[src/rtl/race_start_sequencer.sv]
// race_start_sequencer
//   Sequences one drag-race run. It drives the three amber start lights and
//   then green, detects a false start, enables the speed datapath, counts the
//   elapsed time in ticks and keeps the best completed time.
//
// Parameters
//   TICK_DIV     clock cycles per time tick (>= 2)
//   STAGE_TICKS  ticks each amber light stays lit (>= 1)
//   TIME_W       width of the time values; they saturate at all ones
//
// Ports
//   Clock_i        system clock
//   Resetn_i       asynchronous active-low reset
//   NewGame_i      single-cycle start/restart request
//   Accelerate_i   player throttle (level)
//   Finish_i       run completed (pulse from the race SM)
//   Crash_i        run aborted (pulse from the race SM)
//   Lights_o       [3:1] amber 3..1, [0] green
//   RaceEnable_o   high only while racing
//   FalseStart_o   high after a false start
//   Elapsed_o      run time in ticks
//   BestTime_o     best completed run time
//   BestValid_o    BestTime_o holds a real result
//   NewBest_o      one-cycle pulse when BestTime_o is updated
//   State_o        encoded state: IDLE=0 AMBER=1 RUN=2 DONE=3 FOUL=4 CRASHED=5
//   Reaction_o     (only with RACE_REACTION_EN) ticks from green to first throttle
//
// Optional feature macro: RACE_REACTION_EN
module race_start_sequencer #(
  parameter int TICK_DIV    = 500000,
  parameter int STAGE_TICKS = 50,
  parameter int TIME_W      = 14
) (
  input  logic              Clock_i,
  input  logic              Resetn_i,
  input  logic              NewGame_i,
  input  logic              Accelerate_i,
  input  logic              Finish_i,
  input  logic              Crash_i,
  output logic [3:0]        Lights_o,
  output logic              RaceEnable_o,
  output logic              FalseStart_o,
  output logic [TIME_W-1:0] Elapsed_o,
  output logic [TIME_W-1:0] BestTime_o,
  output logic              BestValid_o,
  output logic              NewBest_o,
`ifdef RACE_REACTION_EN
  output logic [TIME_W-1:0] Reaction_o,
`endif
  output logic [2:0]        State_o
);

  localparam int PW = $clog2(TICK_DIV);
  localparam int SW = $clog2(STAGE_TICKS + 1);
  localparam logic [PW-1:0]     PRESC_LAST = PW'(TICK_DIV - 1);
  localparam logic [SW-1:0]     STAGE_LAST = SW'(STAGE_TICKS - 1);
  localparam logic [TIME_W-1:0] TIME_MAX   = '1;

  typedef enum logic [2:0] {
    S_IDLE    = 3'd0,
    S_AMBER   = 3'd1,
    S_RUN     = 3'd2,
    S_DONE    = 3'd3,
    S_FOUL    = 3'd4,
    S_CRASHED = 3'd5
  } state_t;

  state_t            state_q;
  logic [PW-1:0]     presc_q;
  logic [SW-1:0]     stage_tmr_q;
  logic [1:0]        stage_q;
  logic [3:0]        lights_q;
  logic              race_en_q;
  logic              foul_q;
  logic [TIME_W-1:0] elapsed_q;
  logic [TIME_W-1:0] best_q;
  logic              best_valid_q;
  logic              new_best_q;
`ifdef RACE_REACTION_EN
  logic [TIME_W-1:0] reaction_q;
  logic              reacted_q;
`endif

  logic tick;
  assign tick = (presc_q == PRESC_LAST);

  always_ff @(posedge Clock_i or negedge Resetn_i) begin
    if (!Resetn_i) begin
      state_q      <= S_IDLE;
      presc_q      <= '0;
      stage_tmr_q  <= '0;
      stage_q      <= '0;
      lights_q     <= '0;
      race_en_q    <= 1'b0;
      foul_q       <= 1'b0;
      elapsed_q    <= '0;
      best_q       <= '1;
      best_valid_q <= 1'b0;
      new_best_q   <= 1'b0;
`ifdef RACE_REACTION_EN
      reaction_q   <= '0;
      reacted_q    <= 1'b0;
`endif
    end else begin
      new_best_q <= 1'b0;
      // Free-running prescaler; every state change below re-zeroes it so a
      // state always starts on a full tick period.
      presc_q    <= tick ? '0 : presc_q + 1'b1;

      if (NewGame_i) begin
        // Start or restart from any state; best time survives.
        state_q     <= S_AMBER;
        presc_q     <= '0;
        stage_tmr_q <= '0;
        stage_q     <= 2'd3;
        lights_q    <= 4'b1000;
        race_en_q   <= 1'b0;
        foul_q      <= 1'b0;
        elapsed_q   <= '0;
`ifdef RACE_REACTION_EN
        reaction_q  <= '0;
        reacted_q   <= 1'b0;
`endif
      end else begin
        case (state_q)
          S_AMBER: begin
            if (Accelerate_i) begin
              // False start beats a stage expiry in the same cycle.
              state_q   <= S_FOUL;
              presc_q   <= '0;
              lights_q  <= '0;
              foul_q    <= 1'b1;
              elapsed_q <= '0;
            end else if (tick) begin
              if (stage_tmr_q == STAGE_LAST) begin
                stage_tmr_q <= '0;
                if (stage_q == 2'd1) begin
                  state_q   <= S_RUN;
                  presc_q   <= '0;
                  stage_q   <= '0;
                  lights_q  <= 4'b0001;
                  race_en_q <= 1'b1;
                end else begin
                  stage_q  <= stage_q - 2'd1;
                  lights_q <= lights_q >> 1;
                end
              end else begin
                stage_tmr_q <= stage_tmr_q + 1'b1;
              end
            end
          end

          S_RUN: begin
            if (Crash_i) begin
              state_q   <= S_CRASHED;
              presc_q   <= '0;
              lights_q  <= '0;
              race_en_q <= 1'b0;
            end else if (Finish_i) begin
              // The tick coinciding with Finish is dropped, so elapsed_q is
              // already the final time and the best update can happen here,
              // landing together with the first DONE cycle.
              state_q   <= S_DONE;
              presc_q   <= '0;
              lights_q  <= '0;
              race_en_q <= 1'b0;
              if (!best_valid_q || (elapsed_q < best_q)) begin
                best_q       <= elapsed_q;
                best_valid_q <= 1'b1;
                new_best_q   <= 1'b1;
              end
            end else begin
              if (tick && (elapsed_q != TIME_MAX))
                elapsed_q <= elapsed_q + 1'b1;
`ifdef RACE_REACTION_EN
              if (!reacted_q) begin
                if (Accelerate_i)
                  reacted_q <= 1'b1;
                else if (tick && (reaction_q != TIME_MAX))
                  reaction_q <= reaction_q + 1'b1;
              end
`endif
            end
          end

          default: ; // IDLE, DONE, FOUL, CRASHED wait for NewGame
        endcase
      end
    end
  end

  assign State_o      = state_q;
  assign Lights_o     = lights_q;
  assign RaceEnable_o = race_en_q;
  assign FalseStart_o = foul_q;
  assign Elapsed_o    = elapsed_q;
  assign BestTime_o   = best_q;
  assign BestValid_o  = best_valid_q;
  assign NewBest_o    = new_best_q;
`ifdef RACE_REACTION_EN
  assign Reaction_o   = reaction_q;
`endif

endmodule

[config.mk]
export PLATFORM = asap7
export DESIGN_NAME = race_start_sequencer
export DESIGN_NICKNAME = d
export VERILOG_FILES = /design/src/rtl/race_start_sequencer.sv
export SDC_FILE = /design/constraint.sdc
export NUM_CORES = 1
export LEC_CHECK = 0
export ABC_AREA = 1
export ABC_CLOCK_PERIOD_IN_PS = 326
export BUFFER_PORTS_ARGS = -buffer_cell BUFx2_ASAP7_75t_R
export CORE_MARGIN = 1
export CORE_UTILIZATION = 55
export CORNER = TC
export DETAILED_ROUTE_END_ITERATION = 8
export HOLD_SLACK_MARGIN = 8.0
export MAX_ROUTING_LAYER = M5
export PLACE_DENSITY = 0.81
export SYNTH_ARGS = -nofsm -noshare
export SYNTH_HDL_FRONTEND = slang
export SYNTH_SLANG_ARGS = --single-unit
[constraint.sdc]
# times in ps, capacitances in fF
create_clock -name Clock_i -period 326 [get_ports Clock_i]
set_clock_uncertainty 15 [all_clocks]
set_input_delay 48.9 -clock Clock_i [delete_from_list [all_inputs] [get_ports Clock_i]]
set_output_delay 48.9 -clock Clock_i [all_outputs]
set_load 1 [all_outputs]
Word-level counts from Yosys, hierarchy flattened --
Cells that the tools add are included.
Operators by class: muxes and demuxes 58, bitwise logic cells 2, $add $sub $neg 4, $lt $le $gt $ge 1, reduce and logical (&&, ||, !) cells 16, equal/unequal tests 19
Operators with widths (count):
- $mux W19 | 8
- $mux W14 | 5
- $pmux W19 S2 | 1
- $mux W6 | 5
- $pmux W14 S2 | 1
- $mux W3 | 8
- $mux W4 | 6
- $ne A3 B3 Y1 const B | 8
- $add A19 B1 Y19 const B | 1
- $eq A19 B19 Y1 const B | 1
- $ne A4 B4 Y1 const B | 4
- $mux W1 | 15
- $reduce_and A5 Y1 | 3
- $add A14 B1 Y14 const B | 1
- $lt A14 B14 Y1 | 1
- $ne A14 B14 Y1 const B | 1
- $mux W2 | 6
- $pmux W4 S2 | 1
- $reduce_and A4 Y1 | 2
- $reduce_bool A2 Y1 | 4
- $add A6 B1 Y6 const B | 1
- $eq A6 B6 Y1 const B | 1
- $pmux W3 S2 | 1
- $reduce_and A6 Y1 | 1
- 13 further kinds | 14
Word-level totals: output and inout port bits 39, bits in registers 66, word-level logic and storage cells 111

Logic depth before layout (Yosys ltp) --
Gate-level depths: netlist of run 1.
depth after elaboration 8, gate-level depth with buffers 11

Least setup slack after synthesis of run 1 --
Ideal clock, no wire load.
path type reg-to-reg, from register elapsed_q[1] (netlist: Elapsed_o[1]), to register elapsed_q[10] (netlist: Elapsed_o[10]), setup slack -11.4 ps, library setup time 20.4 ps, stages on the path, launching flop included 10, data arrival time 302.1 ps, clock period less this slack 337.4 ps, path buffers 1, path through DFFASRHQNx1 -> NOR2x2 -> NAND3x2 -> NOR3x2 -> NAND3x2 -> AOI21x1 -> INVx5 -> BUFx12f -> AOI21x1 -> NOR2x2
Between the ends: longest elaborated chain between the ends 6
RTL lines:
- start: declaration | line 75 | logic [TIME_W-1:0] elapsed_q;
- start signal: assignment | line 174 | elapsed_q <= elapsed_q + 1'b1;
- $add A14 B1 Y14 | line 174
- $mux W14 | line 173 | if (tick && (elapsed_q != TIME_MAX))
- $mux W14 | line 159 | end else if (Finish_i) begin
- $mux W14 | line 154 | if (Crash_i) begin
- $pmux W14 S2 | line 125 | case (state_q)
- $mux W14 | line 110 | if (NewGame_i) begin
Parallel ways exist; a longest one is shown, timed or not. The select of a mux whose other input is x is not followed. A chain may end at the register's enable or synchronous reset.

Worst setup path in the final report of run 1 --
from register state_q[0] (netlist: State_o[0]), to register elapsed_q[12] (netlist: Elapsed_o[12])
Between the ends: longest elaborated chain between the ends 3
RTL lines:
- start: declaration | line 68 | state_t state_q;
- start signal: assignment | line 89 | state_q <= S_IDLE;
- start signal: assignment | line 112 | state_q <= S_AMBER;
- start signal: assignment | line 129 | state_q <= S_FOUL;
- $eq A3 B2 Y1 / $eq A3 B1 Y1 (equally long branches) | line 125
- $ne A3 B3 Y1 (no line) (tied with other cells)
- $reduce_and A5 Y1 (no line) / $mux W14 (equally long branches)
Parallel ways exist; a longest one is shown, timed or not.

==> results of run 1 <==
-- per-layer routing --
metal | up-vias | track usage, %
M5 | 0 | 3.202
M1 | 1937 | -
M7 | - | -
M6 | 0 | -
M2 | 2686 | 20.24
M3 | 232 | 20.12
M4 | 35 | 1.908
-- layout make-up --
cell class / count / share of cell area [%]
sequential: 66 / 29.59
clock buffer: 14 / 2.035
tap: 84 / 2.897
inverter: 84 / 5.035
multi-input combinational: 375 / 47.77
tie: 66 / 3.414
timing repair buffer: 92 / 9.174
clock inverter: 1 / 0.08622
-- through the flow --
step	total power (µW)	util, %	std cells	TNS, ps
final	1225	65.44	782	0
after global routing	1274	65.44	782	0
after floorplan	900.8	-	613	-112.8
after global placement	1007	62.29	743	0
after detailed placement	1019	62.29	743	-27.31
after CTS	1211	64.17	765	0
-- power by group --
part,internal (µW),leakage (µW),switching (µW),total [µW]
registers,240,0.00999,54.0,293
logic,297,0.0496,452,749
clock network,97.0,0.00224,85.1,182
-- cell families (layout without fill, tap and decap cells) --
kind of cell	count (synthesis)	after routing	synth area share [%]
xor gates and xnor gates	14	14	3.137
DFF	66	66	34.73
other	1	66	0.06072
AOI/OAI and AO/OA	91	91	13.90
and+or+nand+nor	270	270	38.92
buffers and inverters	106	191	9.249
-- cells in the mapped netlist (2+ instances only) --
library cell / count
NAND2x1: 86
NOR2x1: 70
DFFASRHQNx1: 66
INVx1: 60
OAI21x1: 33
AND3x1: 29
AOI21x1: 24
AO21x1: 21
NAND3x1: 21
INVx2: 19
AND2x2: 16
NOR3x1: 16
NOR2x2: 12
XNOR2x2: 10
OA21x2: 9
BUFx3: 8
BUFx6f: 5
NAND2x2: 5
OR3x1: 5
BUFx2: 4
XOR2x2: 3
AND3x2: 2
AND4x1: 2
BUFx4f: 2
BUFx5: 2
INVx5: 2
NAND3x2: 2
OAI22x1: 2
OR2x2: 2
-- worst paths after layout --
path	startpoint	end	cells after the start
max in group asynchronous	Resetn_i	State_o[2]	3
setup / recovery	State_o[0]	Elapsed_o[12]	8
hold reg to reg	RaceEnable_o	RaceEnable_o	1
setup reg to reg	State_o[0]	Elapsed_o[12]	8
min in group Clock_i	Crash_i	State_o[2]	4
hold / removal	Resetn_i	Elapsed_o[11]	2
-- critical path: cells and delay by family, from the launching register on --
kind / cells / cell delay (ps)
buffers and inverters: 2 / 55
AOI/OAI and AO/OA: 1 / 28
and+or+nand+nor: 5 / 128
DFF: 1 / 67
-- state kept, by name (all words and copies together) (netlist names) --
register      count
Elapsed_o        14
FalseStart_o      1
BestTime_o       14
BestValid_o       1
State_o           3
RaceEnable_o      1
presc_q          19
NewBest_o         1
stage_q           2
Lights_o          4
stage_tmr_q       6
-- timing repair --
item                                   4_1_cts  5_1_grt
endpoints found under the hold margin       15        0
hold buffers                                 2        0
setup buffers                                5       17
pin swaps                                    0        3
resized for setup                            0        6
cloned                                       0        0
setup endpoints to repair                   12       20
==> impl_metrics.py, run 1 <==
metrics = {
    "place": {
        "dp.final_hpwl_um": 999.3,
        "port_buffers": 44,
        "postPlaceCellArea_um2": 80.48,
        "place_congestion": 0.5676,
        "post-place-ws_ps": -4.976,
    },
    "worst_setup_path": {
        "required_ps": 356,
        "start_kind": "register",
        "critPathArrivalTime_ps": 347,
        "crit_chain": "INVx2, AND3x2, NAND2x1, NOR2x1, AO21x1, BUFx4f, NOR3x1, NOR2x2",
        "max_stage_delay_ps": 67,
        "r2r_setup_slack_ps": 9,
        "slowest_stage": "DFFASRHQNx1",
        "cp-end-kind": "register",
        "path_class": "reg2reg",
        "cp_max_fo": 14,
    },
    "route": {
        "vias": 4890,
        "via_per_inst": 6.253,
        "ant_nets": 0,
        "drt_iter0_markers": 63,
        "highest_layer": "M5",
        "wl_m4_um": 94,
        "routedLengthm2_um": 471,
        "routed_wl_mm": 1.317,
        "firstDrtPassIters": 2,
        "drc": 0,
        "post_drt_wl_per_cell_um": 1.684,
        "m3_length_um": 715,
    },
    "timing": {
        "fin_ws_ps": 9.337,
        "rsz0062_at_grt": "no",
        "finalHoldViolCount": 0,
        "setup_violations": 0,
        "worst_pin_slew_ps": 171.5,
        "relSlewSlack_pct": 46.39,
        "layout_min_cycle_time_ps": 316.7,
        "drv_slew": 0,
        "period_share_pct": 97.14,
        "timing.fmax_mhz": 3158,
        "whs_ps": 8.781,
    },
    "die": {
        "initial_core_util_pct": 55.76,
        "die_w_um": 13.44,
        "dieArea_um2": 180.7,
        "num_rows": 42,
        "io-pin-count": 45,
        "coreArea_um2": 129.2,
        "die_y_um": 13.44,
    },
    "cells_and_area": {
        "final_cell_mix": "NAND2x1, NOR2x1, DFFASRHQNx1, TIEHIx1, INVx1",
        "layout.nets": 700,
        "drive_gt1_share_pct": 28.08,
        "final_common_cell": "NAND2x1",
        "multiInputGateArea_um2": 40.39,
        "fin_area_um2": 84.55,
        "area_delta_synth_final_pct": 17.36,
        "n_fill_cell": 681,
        "antenna_cells": 0,
        "regArea_um2": 25.02,
    },
    "clock_network": {
        "clk_pin_slew_ps": 23,
        "numCtsBuffers": 9,
        "cts_htree_levels": 3,
        "cts.sinks": 66,
        "cts_tree": "built",
        "cts_buffer_depth": 2,
        "clockRootBuffer": "BUFx4",
        "clk-insertion-delay-late_ps": 64,
    },
    "grt": {
        "overflow": 0,
        "grt_use_total_pct": 12.19,
        "grt_pass1_vias": 4600,
        "grt_max_degree": 39,
        "grt_pass1_wl_mm": 2.164,
    },
    "yosys": {
        "syn_area_per_cell_um2": 0.1315,
        "yosysTopAreaCellShare_pct": 34.73,
        "yosysSeqAreaShare_pct": 34.73,
        "synthArstFlopShare_pct": 100.0,
        "synth_area_leaders": "DFFASRHQNx1, NAND2x1, NOR2x1",
        "ys_warn_count": 1,
        "ys_types": 39,
        "yosysTopAreaCell": "DFFASRHQNx1",
        "ys_ff_latch": 66,
        "netlist_instances": 548,
        "synth_area_um2": 72.04,
        "synth_flop_cell": "DFFASRHQNx1",
    },
    "pwr": {
        "p_leak_uw": 0.06186,
        "p_per_area_nw_per_um2": 14490,
        "ir_drop_mv": 4.540,
    },
    "status": {
        "outcome": "finished, final reports clean",
    },
    "flow_run": {
        "cap_violations": 0,
    },
    "worst_hold_path": {
        "hold_path_class": "in2async",
    },
}
Note: power is estimated with default switching activity, not from simulation.
==> inputs of run 2 (changes only) <==
--- a/config.mk
+++ b/config.mk
@@ -14,7 +14,7 @@
 export DETAILED_ROUTE_END_ITERATION = 8
 export HOLD_SLACK_MARGIN = 8.0
 export MAX_ROUTING_LAYER = M5
-export PLACE_DENSITY = 0.81
+export PLACE_DENSITY = 0.79
 export SYNTH_ARGS = -nofsm -noshare
 export SYNTH_HDL_FRONTEND = slang
 export SYNTH_SLANG_ARGS = --single-unit
==> run 2 against run 1 <==
Net effect: setup slack improved by 1.5 ps; worst hold slack improved by 8.7 ps; non-clock buffer count fell by 5; critical endpoint unchanged; routed wire length fell by 2.1%; cell count fell by 0.64%; via count fell by 0.53%; register-to-register slack improved by 2 ps; cell area fell by 1.1%; count of clock-buffer cells in the layout fell by 1; largest power group unchanged; critical path depth did not move; sequential power rose by 3%.
==> impl_metrics.py, run 2 (same netlist as run 1, synthesis figures left out) <==
metrics = {
    "cells_and_area": {
        "largest_register": "presc_q",
        "area_delta_synth_final_pct": 16.13,
        "fin_area_um2": 83.66,
        "layout.nets": 695,
        "antenna_cells": 0,
        "multiInputGateArea_um2": 40.33,
        "largest_register_ffs": 19,
        "drive_gt1_share_pct": 27.42,
        "final_cell_mix": "NAND2x1, NOR2x1, DFFASRHQNx1, TIEHIx1, INVx1",
        "n_fill_cell": 679,
        "regArea_um2": 25.02,
        "final_common_cell": "NAND2x1",
    },
    "die": {
        "die_y_um": 13.44,
        "initial_core_util_pct": 55.76,
        "die_w_um": 13.44,
        "dieArea_um2": 180.7,
        "num_rows": 42,
        "coreArea_um2": 129.2,
        "io-pin-count": 45,
    },
    "grt": {
        "overflow": 0,
        "grt_use_total_pct": 12.16,
        "grt_pass1_vias": 4735,
        "grt_max_degree": 33,
        "grt_pass1_wl_mm": 2.163,
    },
    "clock_network": {
        "clk_pin_slew_ps": 22,
        "cts.sinks": 66,
        "clk-insertion-delay-late_ps": 63,
        "cts_buffer_depth": 2,
        "cts_tree": "built",
        "cts_htree_levels": 3,
        "numCtsBuffers": 9,
        "clockRootBuffer": "BUFx4",
    },
    "pwr": {
        "finalPower_uw": 1193,
        "p_per_area_nw_per_um2": 14260,
        "ir_drop_mv": 4.127,
        "p_leak_uw": 0.05989,
    },
    "worst_setup_path": {
        "path_class": "reg2reg",
        "cp_max_fo": 14,
        "max_stage_delay_ps": 68,
        "cp_num_buf_inv": 2,
        "slowest_stage": "DFFASRHQNx1",
        "crit_chain": "INVx2, AND3x2, NAND2x1, NOR2x1, AO21x1, BUFx4f, NOR3x1, NOR2x2",
        "cp-end-kind": "register",
        "start_kind": "register",
        "crit_family": "simple AND/OR/NAND/NOR gates",
        "required_ps": 356,
        "critPathArrivalTime_ps": 345,
    },
    "route": {
        "wl_m4_um": 82,
        "firstDrtPassIters": 4,
        "m3_length_um": 697,
        "routed_wl_mm": 1.290,
        "routedLengthm2_um": 470,
        "drt_iter0_markers": 80,
        "vias": 4864,
        "ant_nets": 0,
        "post_drt_wl_per_cell_um": 1.660,
        "drc": 0,
        "via_per_inst": 6.260,
    },
    "place": {
        "place_congestion": 0.5707,
        "dp.final_hpwl_mm": 1.006,
        "postPlaceCellArea_um2": 80.69,
        "port_buffers": 44,
    },
    "status": {
        "outcome": "finished, final reports clean",
    },
    "timing": {
        "setup_violations": 0,
        "finalHoldViolCount": 0,
        "period_share_pct": 96.68,
        "worst_pin_slew_ps": 108.4,
        "drv_slew": 0,
        "timing.fmax_mhz": 3173,
        "relSlewSlack_pct": 66.11,
        "whs_ps": 17.44,
        "layout_min_cycle_time_ps": 315.2,
    },
    "flow_run": {
        "cap_violations": 0,
    },
    "worst_hold_path": {
        "hold_path_class": "in2reg",
    },
}
run 2: timing repair:
action | CTS | global route
hold buffers | 4 | 0
setup endpoints to repair | 1 | 19
resized for setup | 0 | 3
setup buffers | 2 | 10
pin swaps | 0 | 2
endpoints found under the hold margin | 14 | 0
run 2: layout make-up:
class	count	area share, %
clock inverter	2	0.1743
multi-input combinational	375	48.20
timing repair buffer	87	8.609
sequential	66	29.91
tap	84	2.928
clock buffer	13	1.690
inverter	84	5.037
tie	66	3.451
run 2: worst min-delay path: cells and delay by family:
kind | cells | cell delay [ps]
compound gates | 2 | 33
buf+inv | 1 | 18
simple gates | 1 | 12
run 2: worst paths after layout:
| kind | from | to | slack, ps | cells past startpoint |
|---|---|---|---|---|
| setup reg to reg | State_o[0] | Elapsed_o[12] | 11 | 8 |
| setup / recovery | State_o[0] | Elapsed_o[12] | 11 | 8 |
| hold / removal | Crash_i | State_o[2] | 17 | 4 |
| min in group asynchronous | Resetn_i | BestTime_o[9] | 23 | 3 |
| max in group asynchronous | Resetn_i | stage_tmr_q[5] | 197 | 4 |
| hold reg to reg | BestValid_o | BestValid_o | 47 | 1 |
run 2: power by group:
part | switching, µW | internal [µW]
Combinational | 440 | 289
Sequential | 62.6 | 240
Clock | 83.4 | 78.2
Total | 586 | 607
run 2: routing by layer:
| metal | global-route usage [%] | part of all wire [%] | vias up |
|---|---|---|---|
| M7 | - | 0 | - |
| M6 | - | 0 | 0 |
| M5 | 3.341 | 3.1 | 0 |
| M4 | 1.953 | 6.4 | 40 |
| M3 | 20.05 | 54 | 202 |
| M2 | 19.99 | 36 | 2696 |
| M1 | - | - | 1926 |
run 2: per-stage QoR:
step	util (%)	setup slack, ps	std cells	setup TNS (ps)
finish	64.75	10.84	777	0
global route	64.75	-0.06159	777	-0.06159
CTS	64.01	3.385	767	0
detailed placement	62.45	2.186	746	0
global placement	62.45	6.790	746	0
floorplan	-	-11.41	613	-112.8
==> inputs of run 3 (changes only) <==
==> config.mk (replaced) <==
export PLATFORM = asap7
export DESIGN_NAME = race_start_sequencer
export DESIGN_NICKNAME = d
export VERILOG_FILES = /design/src/rtl/race_start_sequencer.sv
export SDC_FILE = /design/constraint.sdc
export NUM_CORES = 1
export LEC_CHECK = 0
export ABC_CLOCK_PERIOD_IN_PS = 332
export BUFFER_PORTS_ARGS = -buffer_cell BUFx2_ASAP7_75t_R
export CORE_MARGIN = 1
export CORE_UTILIZATION = 59
export CORNER = TC
export DETAILED_ROUTE_END_ITERATION = 8
export HOLD_SLACK_MARGIN = 8.0
export MAX_ROUTING_LAYER = M5
export PLACE_DENSITY = 0.82
export SLEW_MARGIN = 10
export SYNTH_ARGS = -nofsm -noshare
export SYNTH_HDL_FRONTEND = slang
export SYNTH_SLANG_ARGS = --single-unit
==> constraint.sdc (replaced) <==
# times in ps, capacitances in fF
create_clock -name Clock_i -period 332 [get_ports Clock_i]
set_clock_uncertainty 15 [all_clocks]
set_input_delay 49.8 -clock Clock_i [delete_from_list [all_inputs] [get_ports Clock_i]]
set_output_delay 49.8 -clock Clock_i [all_outputs]
set_load 1 [all_outputs]
==> run 3 against run 2 <==
Net effect: the flow now finishes with violations (negative setup slack); count of clock-buffer cells in the layout is 1 higher; sequential cell count stayed put; combinational power is 68% lower.
==> impl_metrics.py, run 3 <==
metrics = {
    "status": {
        "outcome": "complete, but fails checks",
        "violations": "negative setup slack",
    },
    "worst_setup_path": {
        "slowest_stage": "DFFASRHQNx1",
        "cp_max_fo": 7,
        "r2r_setup_slack_ps": -39,
        "crit_chain": "OR4x1, OR5x1, OR3x1, OA211x2, OA21x2, BUFx3, AO21x1, OAI21x1",
        "crit_family": "simple AND/OR/NAND/NOR gates",
        "crit_path_start": "Elapsed_o[2]",
        "cp_num_buf_inv": 1,
        "max_stage_delay_ps": 69,
        "critPathArrivalTime_ps": 401,
        "regToRegStartpoint": "Elapsed_o[2]",
        "required_ps": 361,
        "start_kind": "register",
        "path_class": "reg2reg",
        "cp-end-kind": "register",
    },
    "yosys": {
        "synth-simple-area-share_pct": 23.73,
        "synthAdderAreaFrac_pct": 0,
        "yosysTopAreaCell": "DFFASRHQNx1",
        "netlist_instances": 390,
        "synthTopCellsByCount": "DFFASRHQNx1, INVx1, OR3x1",
        "synth_area_leaders": "DFFASRHQNx1, OR3x1, INVx1",
        "ys_ff_latch": 66,
        "yosysSeqAreaShare_pct": 45.96,
        "synth-xor-area-share_pct": 4.151,
        "yosysTopAreaCellShare_pct": 45.96,
        "ys_types": 33,
        "ys_warn_count": 1,
        "synth_area_um2": 54.44,
        "synth_most_common_cell": "DFFASRHQNx1",
        "syn_area_per_cell_um2": 0.1396,
        "synthArstFlopShare_pct": 100.0,
        "synth_compound_area_share_pct": 19.20,
        "synth_flop_cell": "DFFASRHQNx1",
        "synth_comb_area_leader": "simple AND/OR/NAND/NOR gates",
    },
    "timing": {
        "setup_violations": 34,
        "layout_min_cycle_time_ps": 371.4,
        "finalHoldViolCount": 0,
        "fin_ws_ps": -39.45,
        "worst_pin_slew_ps": 143.4,
        "whs_ps": 16.46,
        "rsz0062_at_grt": "yes",
        "timing.fmax_mhz": 2692,
        "period_share_pct": 111.9,
        "relSlewSlack_pct": 55.20,
        "drv_slew": 0,
    },
    "cells_and_area": {
        "antenna_cells": 0,
        "largest_register": "presc_q",
        "largest_register_ffs": 19,
        "area_delta_synth_final_pct": 34.36,
        "final_common_cell": "BUFx3",
        "drive_gt1_share_pct": 40.40,
        "final_util_pct": 80.98,
        "layout.nets": 606,
        "final_cell_mix": "BUFx3, DFFASRHQNx1, TIEHIx1",
    },
    "die": {
        "dieArea_um2": 134.7,
        "num_rows": 35,
        "initial_core_util_pct": 60.27,
        "io-pin-count": 45,
        "die_w_um": 11.61,
        "die_y_um": 11.61,
        "coreArea_um2": 90.32,
    },
    "pwr": {
        "p_per_area_nw_per_um2": 8133,
        "ir_drop_mv": 2.806,
        "p_leak_uw": 0.06725,
    },
    "route": {
        "drc": 0,
        "m3_length_um": 657,
        "routed_wl_mm": 1.244,
        "ant_nets": 0,
        "routedLengthm2_um": 406,
        "post_drt_wl_per_cell_um": 1.846,
        "via_per_inst": 6.820,
        "vias": 4597,
        "wl_m4_um": 132,
        "drt_iter0_markers": 88,
        "firstDrtPassIters": 4,
    },
    "clock_network": {
        "cts_htree_levels": 3,
        "clk_pin_slew_ps": 35,
        "numCtsBuffers": 9,
        "clk-insertion-delay-late_ps": 64,
        "cts.sinks": 66,
        "clockRootBuffer": "BUFx2",
        "cts_tree": "built",
        "cts_buffer_depth": 2,
    },
    "grt": {
        "overflow": 0,
        "grt_use_total_pct": 14.63,
        "grt_pass1_wl_mm": 1.973,
        "grt_pass1_vias": 4327,
        "grt_max_degree": 24,
    },
    "flow_run": {
        "cap_violations": 0,
    },
    "place": {
        "dp.final_hpwl_um": 858.2,
        "place_congestion": 0.5978,
        "port_buffers": 44,
    },
    "worst_hold_path": {
        "hold_path_class": "in2reg",
        "min_from": "NewGame_i",
    },
}
run 3: logic make-up after synthesis:
family | count (synthesis)
AND/OR/NAND/NOR | 141
buffers and inverters | 75
other | 1
flip-flops | 66
XOR/XNOR | 14
AO/OA/AOI/OAI | 93
run 3: metrics by stage:
stage	area, µm²	setup slack, ps	std cells	setup TNS (ps)	power, µW
final	73.15	-39.45	674	-522.2	594.9
after global routing	73.15	-45.27	674	-792.1	613.0
after CTS	71.94	-41.28	662	-526.7	591.3
after detailed placement	67.71	-54.42	621	-523.9	429.0
after global placement	67.71	-46.16	621	-447.6	425.0
after floorplan	57.65	-79.50	455	-1045	361.2
run 3: report_power, final:
part	internal [µW]	leakage, µW	switching, µW
Sequential	189	0.00987	20.8
Clock	69.2	0.00168	81.4
Combinational	121	0.0557	114
run 3: timing repair:
item / CTS / global route
pin swaps: 26 / 24
gates cloned: 4 / 0
setup buffers: 14 / 17
endpoints found under the hold margin: 11 / 0
hold buffers: 8 / 0
setup endpoints to repair: 40 / 58
gates resized for setup: 14 / 10
run 3: worst reg2reg max path, stage by stage (launching register included):
cell	delay, ps
DFFASRHQNx1	69
OR4x1	46
OR5x1	52
OR3x1	34
OA211x2	40
OA21x2	40
BUFx3	24
AO21x1	23
OAI21x1	10
run 3: final timing paths:
check,to,depth (start not counted)
worst max-delay path,Elapsed_o[5],8
worst min-delay path,Lights_o[3],3
worst max register to register,Elapsed_o[5],8
worst min register to register,Lights_o[0],1
max in group asynchronous,Elapsed_o[8],4
min in group asynchronous,Elapsed_o[10],3
run 3: cell type report:
class	count	area, µm²
fillers	426	17.18
multi-input cells	251	26.42
clock buffers	14	1.385
repair buffers	147	12.63
tie cells	66	2.887
flip-flops and latches	66	25.02
inverters	59	2.697
well taps	70	2.041
clock inverters	1	0.07290
run 3: per-layer routing:
| layer | vias to the layer above | part of all wire [%] | GRT usage [%] |
|---|---|---|---|
| M2 | 2477 | 33 | 25.22 |
| M6 | 0 | 0 | - |
| M1 | 1699 | - | - |
| M3 | 366 | 53 | 24.02 |
| M7 | - | 0 | - |
| M5 | 0 | 3.8 | 3.642 |
| M4 | 55 | 11 | 1.803 |
